$ cat config.mk
export PLATFORM = asap7
export DESIGN_NAME = rattlesnake_load_store_unit_flat
export DESIGN_NICKNAME = d
export VERILOG_FILES = /design/src/rtl/rattlesnake_load_store_unit_pkg.sv /design/src/rtl/rattlesnake_load_store_unit_if.sv /design/src/rtl/rattlesnake_load_align.sv /design/src/rtl/rattlesnake_load_store_unit.sv /design/src/flat_wrapper.sv
export SDC_FILE = /design/constraint.sdc
export NUM_CORES = 1
export LEC_CHECK = 0
export BUFFER_PORTS_ARGS = -buffer_cell BUFx3_ASAP7_75t_R
export CORE_MARGIN = 1
export CORE_UTILIZATION = 55
export CORNER = WC
export CTS_BUF_LIST = BUFx4_ASAP7_75t_R
export DETAILED_ROUTE_END_ITERATION = 16
export GPL_TIMING_DRIVEN = 0
export PLACE_DENSITY = 0.84
export SLEW_MARGIN = 20
export SYNTH_ARGS = -nofsm -noshare
export SYNTH_HDL_FRONTEND = slang
export SYNTH_SLANG_ARGS = --single-unit
$ cat constraint.sdc
# times in ps, capacitances in fF
create_clock -name clk -period 460 [get_ports clk]
set_input_delay 46 -clock clk [delete_from_list [all_inputs] [get_ports clk]]
set_output_delay 46 -clock clk [all_outputs]
set_load 1 [all_outputs]
$ cat src/rtl/rattlesnake_load_store_unit_pkg.sv
// Shared types, funct3 codes and lane helpers for the
// rattlesnake load/store unit.
package rattlesnake_load_store_unit_pkg;

   localparam int XLEN_DEF          = 32;
   localparam int XLEN_BYTES        = XLEN_DEF / 8;
   localparam int MEM_ADDR_BITS_DEF = 16;
   localparam int STARVE_DEF        = 8;

   localparam logic [2:0] F3_LB  = 3'd0;
   localparam logic [2:0] F3_LH  = 3'd1;
   localparam logic [2:0] F3_LW  = 3'd2;
   localparam logic [2:0] F3_LBU = 3'd4;
   localparam logic [2:0] F3_LHU = 3'd5;
   localparam logic [2:0] F3_SB  = 3'd0;
   localparam logic [2:0] F3_SH  = 3'd1;
   localparam logic [2:0] F3_SW  = 3'd2;

   typedef enum logic [1:0] {
      S_IDLE,
      S_REQ,
      S_WAIT,
      S_DONE
   } ls_state_e;

   function automatic logic bad_req(
      input logic       ld,
      input logic       st,
      input logic [2:0] f3
   );
      if (ld && st) return 1'b1;
      if (ld) return (f3 == 3'd3) || (f3[2:1] == 2'b11);
      return f3 > F3_SW;
   endfunction

   function automatic logic misaligned(
      input logic [2:0] f3,
      input logic [1:0] a
   );
      return (f3[1:0] == F3_LH[1:0] && a[0])
          || (f3[1:0] == F3_LW[1:0] && a != 2'b00);
   endfunction

   function automatic logic [XLEN_BYTES-1:0] lane_mask(
      input logic [2:0] f3,
      input logic [1:0] a
   );
      logic [XLEN_BYTES-1:0] m;
      unique case (f3)
         F3_SB:   m = 4'b0001 << a;
         F3_SH:   m = a[1] ? 4'b1100 : 4'b0011;
         default: m = 4'b1111;
      endcase
      return m;
   endfunction

   function automatic logic [XLEN_DEF-1:0] lane_word(
      input logic [2:0]          f3,
      input logic [XLEN_DEF-1:0] sd
   );
      logic [XLEN_DEF-1:0] w;
      unique case (f3)
         F3_SB:   w = {4{sd[7:0]}};
         F3_SH:   w = {2{sd[15:0]}};
         default: w = sd;
      endcase
      return w;
   endfunction

endpackage

$ cat src/rtl/rattlesnake_load_store_unit_if.sv
// Execute-side request bundle plus data side of the shared
// memory port; master drives requests/memory, slave is the LSU.
interface rattlesnake_load_store_unit_if
   import rattlesnake_load_store_unit_pkg::*;
#(
   parameter int MEM_ADDR_BITS = MEM_ADDR_BITS_DEF,
   parameter int XLEN          = XLEN_DEF
) ();

   logic                     ls_start;
   logic                     ls_is_load;
   logic                     ls_is_store;
   logic [2:0]               ls_funct3;
   logic [XLEN-1:0]          ls_addr;
   logic [XLEN-1:0]          ls_store_data;
   logic                     ls_ready;

   logic                     mem_port_busy;
   logic                     mem_enable_out;
   logic [XLEN-1:0]          mem_word_out;

   logic                     data_read_enable;
   logic [XLEN/8-1:0]        data_write_enable;
   logic [MEM_ADDR_BITS-1:0] data_rw_addr;
   logic [XLEN-1:0]          data_write_word;
   logic                     data_priority_req;

   logic                     load_done;
   logic [XLEN-1:0]          load_data;
   logic                     store_done;
   logic                     exc_misaligned;
   logic                     exc_illegal;
   logic [XLEN-1:0]          exc_addr;

   modport master (
      output ls_start, ls_is_load, ls_is_store,
      output ls_funct3, ls_addr, ls_store_data,
      input  ls_ready,
      output mem_port_busy, mem_enable_out, mem_word_out,
      input  data_read_enable, data_write_enable,
      input  data_rw_addr, data_write_word,
      input  data_priority_req,
      input  load_done, load_data, store_done,
      input  exc_misaligned, exc_illegal, exc_addr
   );

   modport slave (
      input  ls_start, ls_is_load, ls_is_store,
      input  ls_funct3, ls_addr, ls_store_data,
      output ls_ready,
      input  mem_port_busy, mem_enable_out, mem_word_out,
      output data_read_enable, data_write_enable,
      output data_rw_addr, data_write_word,
      output data_priority_req,
      output load_done, load_data, store_done,
      output exc_misaligned, exc_illegal, exc_addr
   );

endinterface

$ cat src/rtl/rattlesnake_load_align.sv
// Load return path: shift the addressed lane down and
// sign- or zero-extend it to a full register value.
module rattlesnake_load_align
   import rattlesnake_load_store_unit_pkg::*;
(
   input  logic [XLEN_DEF-1:0] word_i,
   input  logic [1:0]          off_i,
   input  logic [2:0]          funct3_i,
   output logic [XLEN_DEF-1:0] data_o
);

   logic [XLEN_DEF-1:0] sh;

   always_comb begin
      sh     = word_i >> {off_i, 3'b000};
      data_o = sh;
      unique case (funct3_i)
         F3_LB:   data_o = {{24{sh[7]}}, sh[7:0]};
         F3_LH:   data_o = {{16{sh[15]}}, sh[15:0]};
         F3_LBU:  data_o = {24'd0, sh[7:0]};
         F3_LHU:  data_o = {16'd0, sh[15:0]};
         default: data_o = sh;
      endcase
   end

endmodule

$ cat src/rtl/rattlesnake_load_store_unit.sv
// RV32 load/store unit: byte requests in, word-addressed data
// side of the shared memory port out, aligned loads back.
module rattlesnake_load_store_unit
   import rattlesnake_load_store_unit_pkg::*;
#(
   parameter int MEM_ADDR_BITS = MEM_ADDR_BITS_DEF,
   parameter int XLEN          = XLEN_DEF,
   parameter int STARVE_CYCLES = STARVE_DEF
) (
   input logic clk,
   input logic reset_n,
   input logic sync_reset,
   rattlesnake_load_store_unit_if.slave bus
);

   localparam int CW = $clog2(STARVE_CYCLES + 1);
   localparam logic [CW-1:0] SAT = CW'(STARVE_CYCLES);

   ls_state_e state_q, state_d;

   logic                     is_load_q, is_load_d;
   logic [2:0]               f3_q, f3_d;
   logic [1:0]               off_q, off_d;
   logic [MEM_ADDR_BITS-1:0] waddr_q, waddr_d;
   logic [XLEN_BYTES-1:0]    mask_q, mask_d;
   logic [XLEN-1:0]          wword_q, wword_d;
   logic [CW-1:0]            cnt_q, cnt_d;
   logic [XLEN-1:0]          ldata_q, ldata_d;
   logic [XLEN-1:0]          exc_addr_q, exc_addr_d;
   logic                     ld_done_q, ld_done_d;
   logic                     st_done_q, st_done_d;
   logic                     mis_q, mis_d;
   logic                     ill_q, ill_d;

   logic            accept;
   logic            req_bad;
   logic            req_mis;
   logic            in_req;
   logic [XLEN-1:0] aligned;

   rattlesnake_load_align u_align (
      .word_i   (bus.mem_word_out),
      .off_i    (off_q),
      .funct3_i (f3_q),
      .data_o   (aligned)
   );

   assign accept = bus.ls_start
                && (state_q == S_IDLE)
                && (bus.ls_is_load || bus.ls_is_store);

   assign req_bad = bad_req(bus.ls_is_load,
                            bus.ls_is_store,
                            bus.ls_funct3);

   assign req_mis = !req_bad
                 && misaligned(bus.ls_funct3,
                               bus.ls_addr[1:0]);

   always_comb begin
      state_d    = state_q;
      is_load_d  = is_load_q;
      f3_d       = f3_q;
      off_d      = off_q;
      waddr_d    = waddr_q;
      mask_d     = mask_q;
      wword_d    = wword_q;
      cnt_d      = cnt_q;
      ldata_d    = ldata_q;
      exc_addr_d = exc_addr_q;
      ld_done_d  = 1'b0;
      st_done_d  = 1'b0;
      mis_d      = 1'b0;
      ill_d      = 1'b0;

      unique case (state_q)
         S_IDLE: begin
            if (accept) begin
               is_load_d = bus.ls_is_load;
               f3_d      = bus.ls_funct3;
               off_d     = bus.ls_addr[1:0];
               waddr_d   = bus.ls_addr[MEM_ADDR_BITS+1:2];
               mask_d    = lane_mask(bus.ls_funct3,
                                     bus.ls_addr[1:0]);
               wword_d   = lane_word(bus.ls_funct3,
                                     bus.ls_store_data);
               cnt_d     = '0;
               ill_d     = req_bad;
               mis_d     = req_mis;
               exc_addr_d = (req_bad || req_mis)
                          ? bus.ls_addr : '0;
               // faults park in DONE so ls_ready drops for a cycle
               state_d   = (req_bad || req_mis)
                         ? S_DONE : S_REQ;
            end
         end
         S_REQ: begin
            if (!bus.mem_port_busy) begin
               state_d   = is_load_q ? S_WAIT : S_IDLE;
               st_done_d = !is_load_q;
            end else if (cnt_q != SAT) begin
               cnt_d = cnt_q + CW'(1);
            end
         end
         S_WAIT: begin
            ldata_d   = aligned;
            ld_done_d = 1'b1;
            state_d   = S_DONE;
         end
         S_DONE: begin
            state_d = S_IDLE;
         end
      endcase

      if (sync_reset) begin
         state_d    = S_IDLE;
         is_load_d  = 1'b0;
         f3_d       = '0;
         off_d      = '0;
         waddr_d    = '0;
         mask_d     = '0;
         wword_d    = '0;
         cnt_d      = '0;
         ldata_d    = '0;
         exc_addr_d = '0;
         ld_done_d  = 1'b0;
         st_done_d  = 1'b0;
         mis_d      = 1'b0;
         ill_d      = 1'b0;
      end
   end

   always_ff @(posedge clk or negedge reset_n) begin
      if (!reset_n) begin
         state_q    <= S_IDLE;
         is_load_q  <= 1'b0;
         f3_q       <= '0;
         off_q      <= '0;
         waddr_q    <= '0;
         mask_q     <= '0;
         wword_q    <= '0;
         cnt_q      <= '0;
         ldata_q    <= '0;
         exc_addr_q <= '0;
         ld_done_q  <= 1'b0;
         st_done_q  <= 1'b0;
         mis_q      <= 1'b0;
         ill_q      <= 1'b0;
      end else begin
         state_q    <= state_d;
         is_load_q  <= is_load_d;
         f3_q       <= f3_d;
         off_q      <= off_d;
         waddr_q    <= waddr_d;
         mask_q     <= mask_d;
         wword_q    <= wword_d;
         cnt_q      <= cnt_d;
         ldata_q    <= ldata_d;
         exc_addr_q <= exc_addr_d;
         ld_done_q  <= ld_done_d;
         st_done_q  <= st_done_d;
         mis_q      <= mis_d;
         ill_q      <= ill_d;
      end
   end

   assign in_req = (state_q == S_REQ);

   assign bus.ls_ready          = (state_q == S_IDLE);
   assign bus.data_read_enable  = in_req && is_load_q;
   assign bus.data_write_enable = (in_req && !is_load_q)
                                ? mask_q : '0;
   assign bus.data_rw_addr      = in_req ? waddr_q : '0;
   assign bus.data_write_word   = (in_req && !is_load_q)
                                ? wword_q : '0;
   assign bus.data_priority_req = in_req && (cnt_q >= SAT);
   assign bus.load_done         = ld_done_q;
   assign bus.load_data         = ldata_q;
   assign bus.store_done        = st_done_q;
   assign bus.exc_misaligned    = mis_q;
   assign bus.exc_illegal       = ill_q;
   assign bus.exc_addr          = exc_addr_q;

   // read data is only captured in WAIT, so it must be valid then
   a_wait_data : assert property (
      @(posedge clk) disable iff (!reset_n || sync_reset)
      (state_q == S_WAIT) |-> bus.mem_enable_out
   );

endmodule

$ cat src/flat_wrapper.sv
// flat-port wrapper written by rule: the top's interface ports become plain ports
module rattlesnake_load_store_unit_flat import rattlesnake_load_store_unit_pkg::*;
#(
   parameter int MEM_ADDR_BITS = MEM_ADDR_BITS_DEF,
   parameter int XLEN          = XLEN_DEF,
   parameter int STARVE_CYCLES = STARVE_DEF
)
  (clk, reset_n, sync_reset, bus_ls_start, bus_ls_is_load, bus_ls_is_store, bus_ls_funct3, bus_ls_addr, bus_ls_store_data, bus_ls_ready, bus_mem_port_busy, bus_mem_enable_out, bus_mem_word_out, bus_data_read_enable, bus_data_write_enable, bus_data_rw_addr, bus_data_write_word, bus_data_priority_req, bus_load_done, bus_load_data, bus_store_done, bus_exc_misaligned, bus_exc_illegal, bus_exc_addr);
  rattlesnake_load_store_unit_if #(.MEM_ADDR_BITS(MEM_ADDR_BITS), .XLEN(XLEN)) bus_i ();
  input logic clk;
  input logic reset_n;
  input logic sync_reset;
  input wire logic [$bits(bus_i.ls_start)-1:0] bus_ls_start;
  input wire logic [$bits(bus_i.ls_is_load)-1:0] bus_ls_is_load;
  input wire logic [$bits(bus_i.ls_is_store)-1:0] bus_ls_is_store;
  input wire logic [$bits(bus_i.ls_funct3)-1:0] bus_ls_funct3;
  input wire logic [$bits(bus_i.ls_addr)-1:0] bus_ls_addr;
  input wire logic [$bits(bus_i.ls_store_data)-1:0] bus_ls_store_data;
  output wire logic [$bits(bus_i.ls_ready)-1:0] bus_ls_ready;
  input wire logic [$bits(bus_i.mem_port_busy)-1:0] bus_mem_port_busy;
  input wire logic [$bits(bus_i.mem_enable_out)-1:0] bus_mem_enable_out;
  input wire logic [$bits(bus_i.mem_word_out)-1:0] bus_mem_word_out;
  output wire logic [$bits(bus_i.data_read_enable)-1:0] bus_data_read_enable;
  output wire logic [$bits(bus_i.data_write_enable)-1:0] bus_data_write_enable;
  output wire logic [$bits(bus_i.data_rw_addr)-1:0] bus_data_rw_addr;
  output wire logic [$bits(bus_i.data_write_word)-1:0] bus_data_write_word;
  output wire logic [$bits(bus_i.data_priority_req)-1:0] bus_data_priority_req;
  output wire logic [$bits(bus_i.load_done)-1:0] bus_load_done;
  output wire logic [$bits(bus_i.load_data)-1:0] bus_load_data;
  output wire logic [$bits(bus_i.store_done)-1:0] bus_store_done;
  output wire logic [$bits(bus_i.exc_misaligned)-1:0] bus_exc_misaligned;
  output wire logic [$bits(bus_i.exc_illegal)-1:0] bus_exc_illegal;
  output wire logic [$bits(bus_i.exc_addr)-1:0] bus_exc_addr;
  assign bus_i.ls_start = bus_ls_start;
  assign bus_i.ls_is_load = bus_ls_is_load;
  assign bus_i.ls_is_store = bus_ls_is_store;
  assign bus_i.ls_funct3 = bus_ls_funct3;
  assign bus_i.ls_addr = bus_ls_addr;
  assign bus_i.ls_store_data = bus_ls_store_data;
  assign bus_ls_ready = bus_i.ls_ready;
  assign bus_i.mem_port_busy = bus_mem_port_busy;
  assign bus_i.mem_enable_out = bus_mem_enable_out;
  assign bus_i.mem_word_out = bus_mem_word_out;
  assign bus_data_read_enable = bus_i.data_read_enable;
  assign bus_data_write_enable = bus_i.data_write_enable;
  assign bus_data_rw_addr = bus_i.data_rw_addr;
  assign bus_data_write_word = bus_i.data_write_word;
  assign bus_data_priority_req = bus_i.data_priority_req;
  assign bus_load_done = bus_i.load_done;
  assign bus_load_data = bus_i.load_data;
  assign bus_store_done = bus_i.store_done;
  assign bus_exc_misaligned = bus_i.exc_misaligned;
  assign bus_exc_illegal = bus_i.exc_illegal;
  assign bus_exc_addr = bus_i.exc_addr;
  rattlesnake_load_store_unit #(.MEM_ADDR_BITS(MEM_ADDR_BITS), .XLEN(XLEN), .STARVE_CYCLES(STARVE_CYCLES)) u_core (.clk(clk), .reset_n(reset_n), .sync_reset(sync_reset), .bus(bus_i));
endmodule
---- Word level (Yosys, flattened, before mapping) ----
Index checks and enable logic that the tools add are counted.
word-level totals
  output and inout bits ................... 123
  logic and storage cells ................. 121
  register bits after elaboration ......... 132
operators by class
  shift-type cells ........................ 2
  add/subtract/negate cells ............... 1
  equality and inequality tests ........... 16
  reductions and logical operators ........ 26
  muxes and demuxes ....................... 60
  $lt $le $gt $ge ......................... 2
operators by type and width
  kind                                                       number
  2-to-1 mux 32 bit                                          10
  one-hot mux 32 bit (4 select lines)                        1
  2-to-1 mux 16 bit                                          4
  one-hot mux 32 bit (2 select lines)                        1
  2-to-1 mux 4 bit                                           9
  right shift 32 x 5 -> 32 bit                               1
  2-to-1 mux 1 bit                                           21
  2-to-1 mux 2 bit                                           8
  one-hot mux 4 bit (2 select lines)                         2
  logical AND 1 bit                                          9
  2-to-1 mux 3 bit                                           3
  inequality test 3 bit (second input constant)              3
  == test 2 bit (second input constant)                      4
  one-hot mux 2 bit (4 select lines)                         1
  nonzero test 2 bit                                         4
  == test 3 x 1 -> 1 bit (second input constant)             2
  == test 3 bit (second input constant)                      2
  zero test 3 bit                                            2
  adder 4 x 1 -> 4 bit (second input constant)               1
  == test 2 x 1 -> 1 bit (second input constant)             2
  greater-or-equal comparator 4 bit (second input constant)  1
  logical OR 1 bit                                           4
  inequality test 4 bit (second input constant)              1
  AND reduction 2 bit                                        2
  other kinds (8)                                            9

---- Depth between registers and ports, before layout ----
Gate-level depths: netlist of the first run.
  depth in word-level cells ............... 12
  gate-level depth with buffers ........... 8

---- Modules after synthesis ----
Synthesis of the first run repeated with hierarchy kept, for this count alone.
unflattened totals
  cells, all modules ...................... 834
  area, all modules ....................... 116.261 um2
by module, submodules not included
  module                       times used  sequential area each (um2)  area each (um2)  cells an instance
  rattlesnake_load_store_unit  1           50.039                      103.824          704
  rattlesnake_load_align       1           0.000                       12.437           130

---- Worst setup path after synthesis of the first run ----
OpenSTA, ideal clock, no wires.
  path type ............................... reg-to-reg
  start point ............................. register u_core.state_q[0]
  end point ............................... register u_core.waddr_q[1]
  data required time ...................... 424.7 ps
  arrival time ............................ 386.1 ps
  library setup time ...................... 35.3 ps
  cell stages (with the launch flop) ...... 7
  path slack .............................. 38.6 ps
  cell sequence ........................... DFFASRHQNx1 OA211x2 NAND2x2 AND2x4 BUFx3 BUFx3 AO22x1
on the way
  longest elaborated chain between the ends .. 5
  elaborated cells on any way between the ends .. 6
  classes of those cells .................. reduce/logical (6)
ends and longest elaborated chain
  item                                    RTL line                                                              text
  from (decl)                             rattlesnake_load_store_unit.sv:19                                     ls_state_e state_q, state_d;
  from (signal assigned)                  rattlesnake_load_store_unit.sv:150                                    state_q <= state_d;
  zero test 2 bit *                       rattlesnake_load_store_unit.sv:49, rattlesnake_load_store_unit.sv:76
  logical AND 1 bit                       rattlesnake_load_store_unit.sv:49                                     && (state_q == S_IDLE)
  logical AND 1 bit                       rattlesnake_load_store_unit.sv:50                                     && (bus.ls_is_load || bus.ls_is_store);
  nonzero test 2 bit (no source line)     n/a
  AND reduction 2 bit (no source line) *  n/a
  to (signal assigned)                    rattlesnake_load_store_unit.sv:154                                    waddr_q <= waddr_d;
  to (decl)                               rattlesnake_load_store_unit.sv:24                                     logic [MEM_ADDR_BITS-1:0] waddr_q, waddr_d;
Mark *: on every way between the ends. The rest lies on a longest branch, timed or not.
A chain may end at the register's enable or synchronous reset.

---- Worst setup path in the final report of the first run ----
  start point ............................. register u_core.state_q[1]
  end point ............................... output bus_data_write_word[26]
on the way
  longest elaborated chain between the ends .. 3
ends and longest elaborated chain
  item                    RTL line                            text
  == test 2 x 1 -> 1 bit  rattlesnake_load_store_unit.sv:167  assign in_req = (state_q == S_REQ);
  logical AND 1 bit       rattlesnake_load_store_unit.sv:174  assign bus.data_write_word = (in_req && !is_load_q)
  2-to-1 mux 32 bit       rattlesnake_load_store_unit.sv:175  ? wword_q : '0;
  to (decl)               flat_wrapper.sv:26                  output wire logic [$bits(bus_i.data_write_word)-1:0] bus_data_write_word;
No other way between the ends.

==> results.toml, run 1 <==
[timing]
fin_skew_ps = 7.31
max_freq_mhz = 2050
finalMaxSlewViolations = 0
setup_violations = 36
period_share_pct = 106
tightest_slew_ps = 170
rsz0062_at_grt = "true"
relSlewSlack_pct = 47.0
setup_ws_ps = -27.0
whs_ps = 7.40
hold_violations = 0
fin_crit_ps = 487

[cts]
insertion_delay_ps = 110
h-tree-depth = 4
root_buffer = "BUFx4"
clk_pin_slew_ps = 38
max-clock-path-buffers = 2
numClockSinks = 132
numCtsBuffers = 17
cts_tree = "done"

[synth]
synth-async-reset-ratio_pct = 100
syn_avg_cell_area_um2 = 0.139
yosys.area.top_type = "DFFASRHQNx1"
netlist_area_um2 = 108
ys_seq_area_share_pct = 46.4
synth_cell_types = 42
ys_warn_count = 1
synth_area_leaders = "DFFASRHQNx1, INVx1, AND2x2, AND3x1, BUFx2"
syn_inst = 775
synth_flop_cell = "DFFASRHQNx1"
synth.top_cell.area_share_pct = 46.4
ys_ff_latch = 132

[power]
vdd_drop_max_uv = 1970
power.density_nw_per_um2 = 4750
power.leakage_nw = 1860
power_uw = 726

[floorplanning]
rows = 51
die_h_um = 16.0
initial_core_util_pct = 56.2
coreArea_um2 = 192
die_w_um = 16.0
dieArea_um2 = 256
io_pins = 230

[placed_design]
place_area_um2 = 137
portBuffers = 226
place.detailed.hpwl_um = 2070
globalplace.congestion = 0.593

[final_layout]
mostFrequentLayoutCells = "BUFx3, BUFx2, DFFASRHQNx1, TIEHIx1, INVx1"
drive_gt1_share_pct = 51.0
areaGrowthSynthToFinish_pct = 41.8
layout.nets = 1400
final_common_cell = "BUFx3"
stdcell_area_um2 = 153
multi_input_area_um2 = 46.3
utilization_pct = 79.7
register_area_um2 = 50.0
fillCellCount = 946
antenna_cells = 0

[critical_path]
path_max_fanout = 6
crit_path_start_kind = "flop"
worstPathRequired_ps = 414
arrival_ps = 441
endpoint_kind = "primary output"
crit_type = "flop to primary output"
ff2ff_path_depth = 7

[drt]
drcViolationCount = 0
drtPass1Iterations = 4
wl_m2_um = 865
vias = 9539
top_layer = "M7"
wl_m4_um = 411
wl_per_cell_um = 2.09
first_iter_violations = 232
viasPerCell = 6.77
drt-total-wl_um = 2940
wl_m3_um = 1470
drt.antenna.violating_nets = 0

[hold_path]
hold_path_depth = 3
hold_path.class = "input pin to flop"

[global_route]
grt_pass1_wl_um = 4540
grt_use_total_pct = 13.8
grt_pass1_vias = 8865
grt-ovfl-total = 0
grt_max_degree = 60

[run_status]
outcome = "complete, but fails checks"
violations = "setup timing"

[run]
cap_violations = 0
==> metal layers <==
| metal | track usage (%) | up-vias |
|---|---|---|
| M2 | 28.9 | 4968 |
| M1 | - | 3484 |
| M3 | 28.7 | 897 |
| M5 | 5.82 | 2 |
| M4 | 4.13 | 186 |
| M6 | 0 | 2 |
| M7 | 0 | - |
==> state kept, by name, indices dropped and copies added (netlist names) <==
signal                     cells
u_core.bus.load_done           1
u_core.bus.exc_addr           32
u_core.cnt_q                   4
u_core.off_q                   2
u_core.wword_q                32
u_core.bus.store_done          1
u_core.is_load_q               1
u_core.f3_q                    3
u_core.bus.exc_misaligned      1
u_core.bus.load_data          32
u_core.bus.exc_illegal         1
u_core.waddr_q                16
u_core.mask_q                  4
u_core.state_q                 2
==> critical path, stage by stage, from the launching register on <==
cell	delay, ps
DFFASRHQNx1	108
BUFx6f	39
NAND2x2	19
INVx2	18
NAND2x2	41
BUFx4f	50
NOR2x1	20
BUFx3	32
==> per-stage QoR <==
step           TNS (ps)  worst slack, ps  instances
6_report           -747            -27.0       1408
5_1_grt           -1410            -41.5       1408
2_1_floorplan         0             38.6        906
3_5_place_dp       -771            -29.9       1236
3_3_place_gp       -690            -27.0       1234
4_1_cts            -512            -20.9       1405
==> final timing paths <==
check                      slack [ps]                 start                        to
max                               -27     u_core.state_q[1]   bus_data_write_word[26]
max reg2reg                         6     u_core.state_q[1]          u_core.mask_q[2]
min in group asynchronous          25               reset_n   u_core.bus.load_data[4]
min                                 7  bus_mem_word_out[28]  u_core.bus.load_data[28]
max in group asynchronous         346               reset_n        u_core.wword_q[22]
min reg2reg                        86    u_core.wword_q[13]        u_core.wword_q[13]
==> where the power goes <==
group | internal, mW | switching, mW
clock network | 0.0684 | 0.110
logic | 0.155 | 0.148
registers | 0.224 | 0.0193
==> logic make-up (layout without fill, tap and decap cells) <==
kind of cell | Yosys count | count (layout) | synth area share, %
flip-flops | 132 | 132 | 46.4
other | 1 | 132 | 0.0406
AO/OA/AOI/OAI | 218 | 218 | 23.7
AND/OR/NAND/NOR | 217 | 217 | 18.0
buffers and inverters | 207 | 607 | 11.8
==> what timing repair did <==
action	4_1_cts	5_1_grt
resized for setup	37	24
setup buffers	10	1
endpoints found under the setup margin	62	84
pin swaps	2	2
gates cloned	3	0
hold endpoints to repair	198	2
hold buffers	124	2
==> synth_stat cells (2+ instances only) <==
library cell and count:
AND2x2 54, AND5x1 2, BUFx3 21, OR3x1 13, AO221x1 7, DFFASRHQNx1 132
INVx2 6, OAI21x1 3, AND3x1 49, AO22x1 26, BUFx2 53, NOR2x1 38
OA21x2 35, INVx1 115, OR2x2 15, BUFx4f 2, AO221x2 10, OAI22x1 5
AO21x2 7, NAND2x1 39, AOI21x1 19, AO32x1 22, BUFx6f 6, AO21x1 42
OA211x2 22, AOI22x1 16
==> layout make-up <==
cell class,count,area share (%)
tap,102,1.95
clock buffer,18,1.20
multi-input combinational,435,30.3
timing repair buffer,368,20.5
sequential,132,32.7
buffer,83,5.03
tie,132,3.78
clock inverter,14,0.849
inverter,124,3.74
Power figures use the tool's default switching activity.
==> inputs of run 2 (changes only) <==
--- a/config.mk
+++ b/config.mk
@@ -7,12 +7,12 @@
 export LEC_CHECK = 0
 export BUFFER_PORTS_ARGS = -buffer_cell BUFx3_ASAP7_75t_R
 export CORE_MARGIN = 1
-export CORE_UTILIZATION = 55
+export CORE_UTILIZATION = 51
 export CORNER = WC
 export CTS_BUF_LIST = BUFx4_ASAP7_75t_R
 export DETAILED_ROUTE_END_ITERATION = 16
 export GPL_TIMING_DRIVEN = 0
-export PLACE_DENSITY = 0.84
+export PLACE_DENSITY = 0.78
 export SLEW_MARGIN = 20
 export SYNTH_ARGS = -nofsm -noshare
 export SYNTH_HDL_FRONTEND = slang
==> run 2 against run 1 <==
Net effect:
- the run still ends with setup timing unresolved
- register-to-register slack better by 3 ps
- flip-flop and latch count unchanged
- sequential power about the same
==> results.toml, run 2 (same netlist as run 1, synthesis figures left out) <==
[run_status]
outcome = "complete, but fails checks"
violations = "setup timing"

[timing]
setup_violations = 36
max_freq_mhz = 2060
rsz0062_at_grt = "true"
fin_skew_ps = 6.66
period_share_pct = 106
fin_crit_ps = 486
relSlewSlack_pct = 62.7
setup_ws_ps = -26.1
setup_tns_ps = -812
finalMaxSlewViolations = 0
hold_violations = 0
tightest_slew_ps = 119

[placed_design]
globalplace.congestion = 0.592
place.detailed.hpwl_um = 2140
dpl_worst_slack_ps = -28.8
portBuffers = 226
place_area_um2 = 137

[drt]
viasPerCell = 6.71
drt-total-wl_um = 2960
wl_per_cell_um = 2.07
wl_m4_um = 357
first_iter_violations = 175
wl_m3_um = 1530
drcViolationCount = 0
vias = 9609
drt.antenna.violating_nets = 0
drtPass1Iterations = 4
wl_m2_um = 917

[cts]
numCtsBuffers = 17
h-tree-depth = 4
clk_pin_slew_ps = 39
cts_tree = "done"
max-clock-path-buffers = 2
root_buffer = "BUFx4"
numClockSinks = 132
insertion_delay_ps = 111

[floorplanning]
initial_core_util_pct = 52.1
rows = 53
die_h_um = 16.5
coreArea_um2 = 207
io_pins = 230
dieArea_um2 = 274
die_w_um = 16.5

[critical_path]
r2r_slack_ps = 8
reg2reg_to = "u_core.wword_q[6]"
path_max_fanout = 6
crit_path_start_kind = "flop"
endpoint_kind = "primary output"
crit_family = "buffers and inverters"
crit_type = "flop to primary output"
ff2ff_path_depth = 7
critPathMaxStageDelay_ps = 109
worstReg2RegStart = "u_core.state_q[1]"
arrival_ps = 440
cp_cell_sequence = "BUFx6f -> NAND2x2 -> INVx2 -> NAND2x2 -> BUFx6f -> NOR2x1 -> BUFx3"
worst_path_max_delay_cell = "DFFASRHQNx1"
cp_num_buf_inv = 4
worstPathRequired_ps = 414

[hold_path]
hold_path_depth = 4
hold_path.class = "input pin to flop"
holdCritStartpoint = "bus_ls_addr[8]"
timing.hold.worst_endpoint = "u_core.bus.exc_addr[8]"

[power]
power.density_nw_per_um2 = 4760
p_int_uw = 453
pwr-share-comb_pct = 42.2
power_frac_seq_pct = 32.8
vdd_drop_max_uv = 2360
power_uw = 740
p_sw_uw = 285
power.leakage_nw = 1900
clkPwrFrac_pct = 25.0
switching_share_pct = 38.5

[final_layout]
final_common_cell = "BUFx3"
drive_gt1_share_pct = 51.6
stdcell_area_um2 = 155
utilization_pct = 75.1
areaGrowthSynthToFinish_pct = 44.2
antenna_cells = 0
mostFrequentLayoutCells = "BUFx3, BUFx2, DFFASRHQNx1, TIEHIx1, INVx1"
layout.nets = 1420

[global_route]
grt-ovfl-total = 0
grt_pass1_vias = 8787
grt_use_total_pct = 12.8
grt_max_degree = 50
grt_pass1_wl_um = 4500

[run]
cap_violations = 0
[run 2: per-stage QoR]
| step | hold slack (ps) | instances |
|---|---|---|
| floorplan | 17.8 | 906 |
| global placement | 80.5 | 1238 |
| detailed placement | 63.2 | 1240 |
| CTS | 0.691 | 1411 |
| global route | 0.447 | 1432 |
| finish | 8.69 | 1432 |
[run 2: how the worst max path moves through the flow]
stage                 startpoint                        to  slack [ps]  cells past startpoint
2_1_floorplan  u_core.state_q[0]         u_core.waddr_q[1]          39                      6
3_3_place_gp   u_core.state_q[0]   bus_data_write_word[31]         -27                      8
3_5_place_dp   u_core.state_q[0]   bus_data_write_word[31]         -29                      8
4_1_cts        u_core.state_q[1]   bus_data_write_word[20]         -20                      7
5_1_grt        u_core.state_q[0]  bus_data_write_enable[3]         -42                      8
6_report       u_core.state_q[1]    bus_data_write_word[0]         -26                      7
[run 2: worst reg2reg max path, stage by stage (launching register included)]
cell and delay [ps]:
DFFASRHQNx1 109, BUFx2 50, OA211x2 71, NAND2x2 30
AND2x4 39, BUFx3 42, BUFx3 45, AO22x1 39
[run 2: layout make-up]
type	instances	area, µm²
Sequential cell	132	50.0
Inverter	124	5.73
Multi-Input combinational cell	435	46.1
Buffer	83	7.74
Tap cell	106	3.09
Clock inverter	15	2.33
Clock buffer	17	1.74
Fill cell	1016	51.6
Timing Repair Buffer	388	32.9
Tie cell	132	5.77
[run 2: routing by layer]
layer	part of all wire, %	vias to the layer above	global-route usage [%]
M1	-	3524	-
M2	31	5081	26.7
M3	52	828	27.1
M4	12	176	4.18
M5	5.4	0	4.60
M6	0	0	0
M7	0	-	0
[run 2: timing repair]
item                                   in CTS  in global routing
cloned                                      3                  2
setup buffers                              11                 10
endpoints found under the hold margin     142                 14
pin swaps                                   2                  2
hold buffers                              125                 10
setup endpoints to repair                  62                 95
[run 2: power by group through the flow]
stage / Sequential (mW) / Combinational, mW / Clock (mW)
finish: 0.243 / 0.312 / 0.185
global placement: 0.246 / 0.261 / 0
detailed placement: 0.247 / 0.265 / 0
global route: 0.244 / 0.325 / 0.194
CTS: 0.241 / 0.297 / 0.185
floorplan: 0.244 / 0.179 / 0
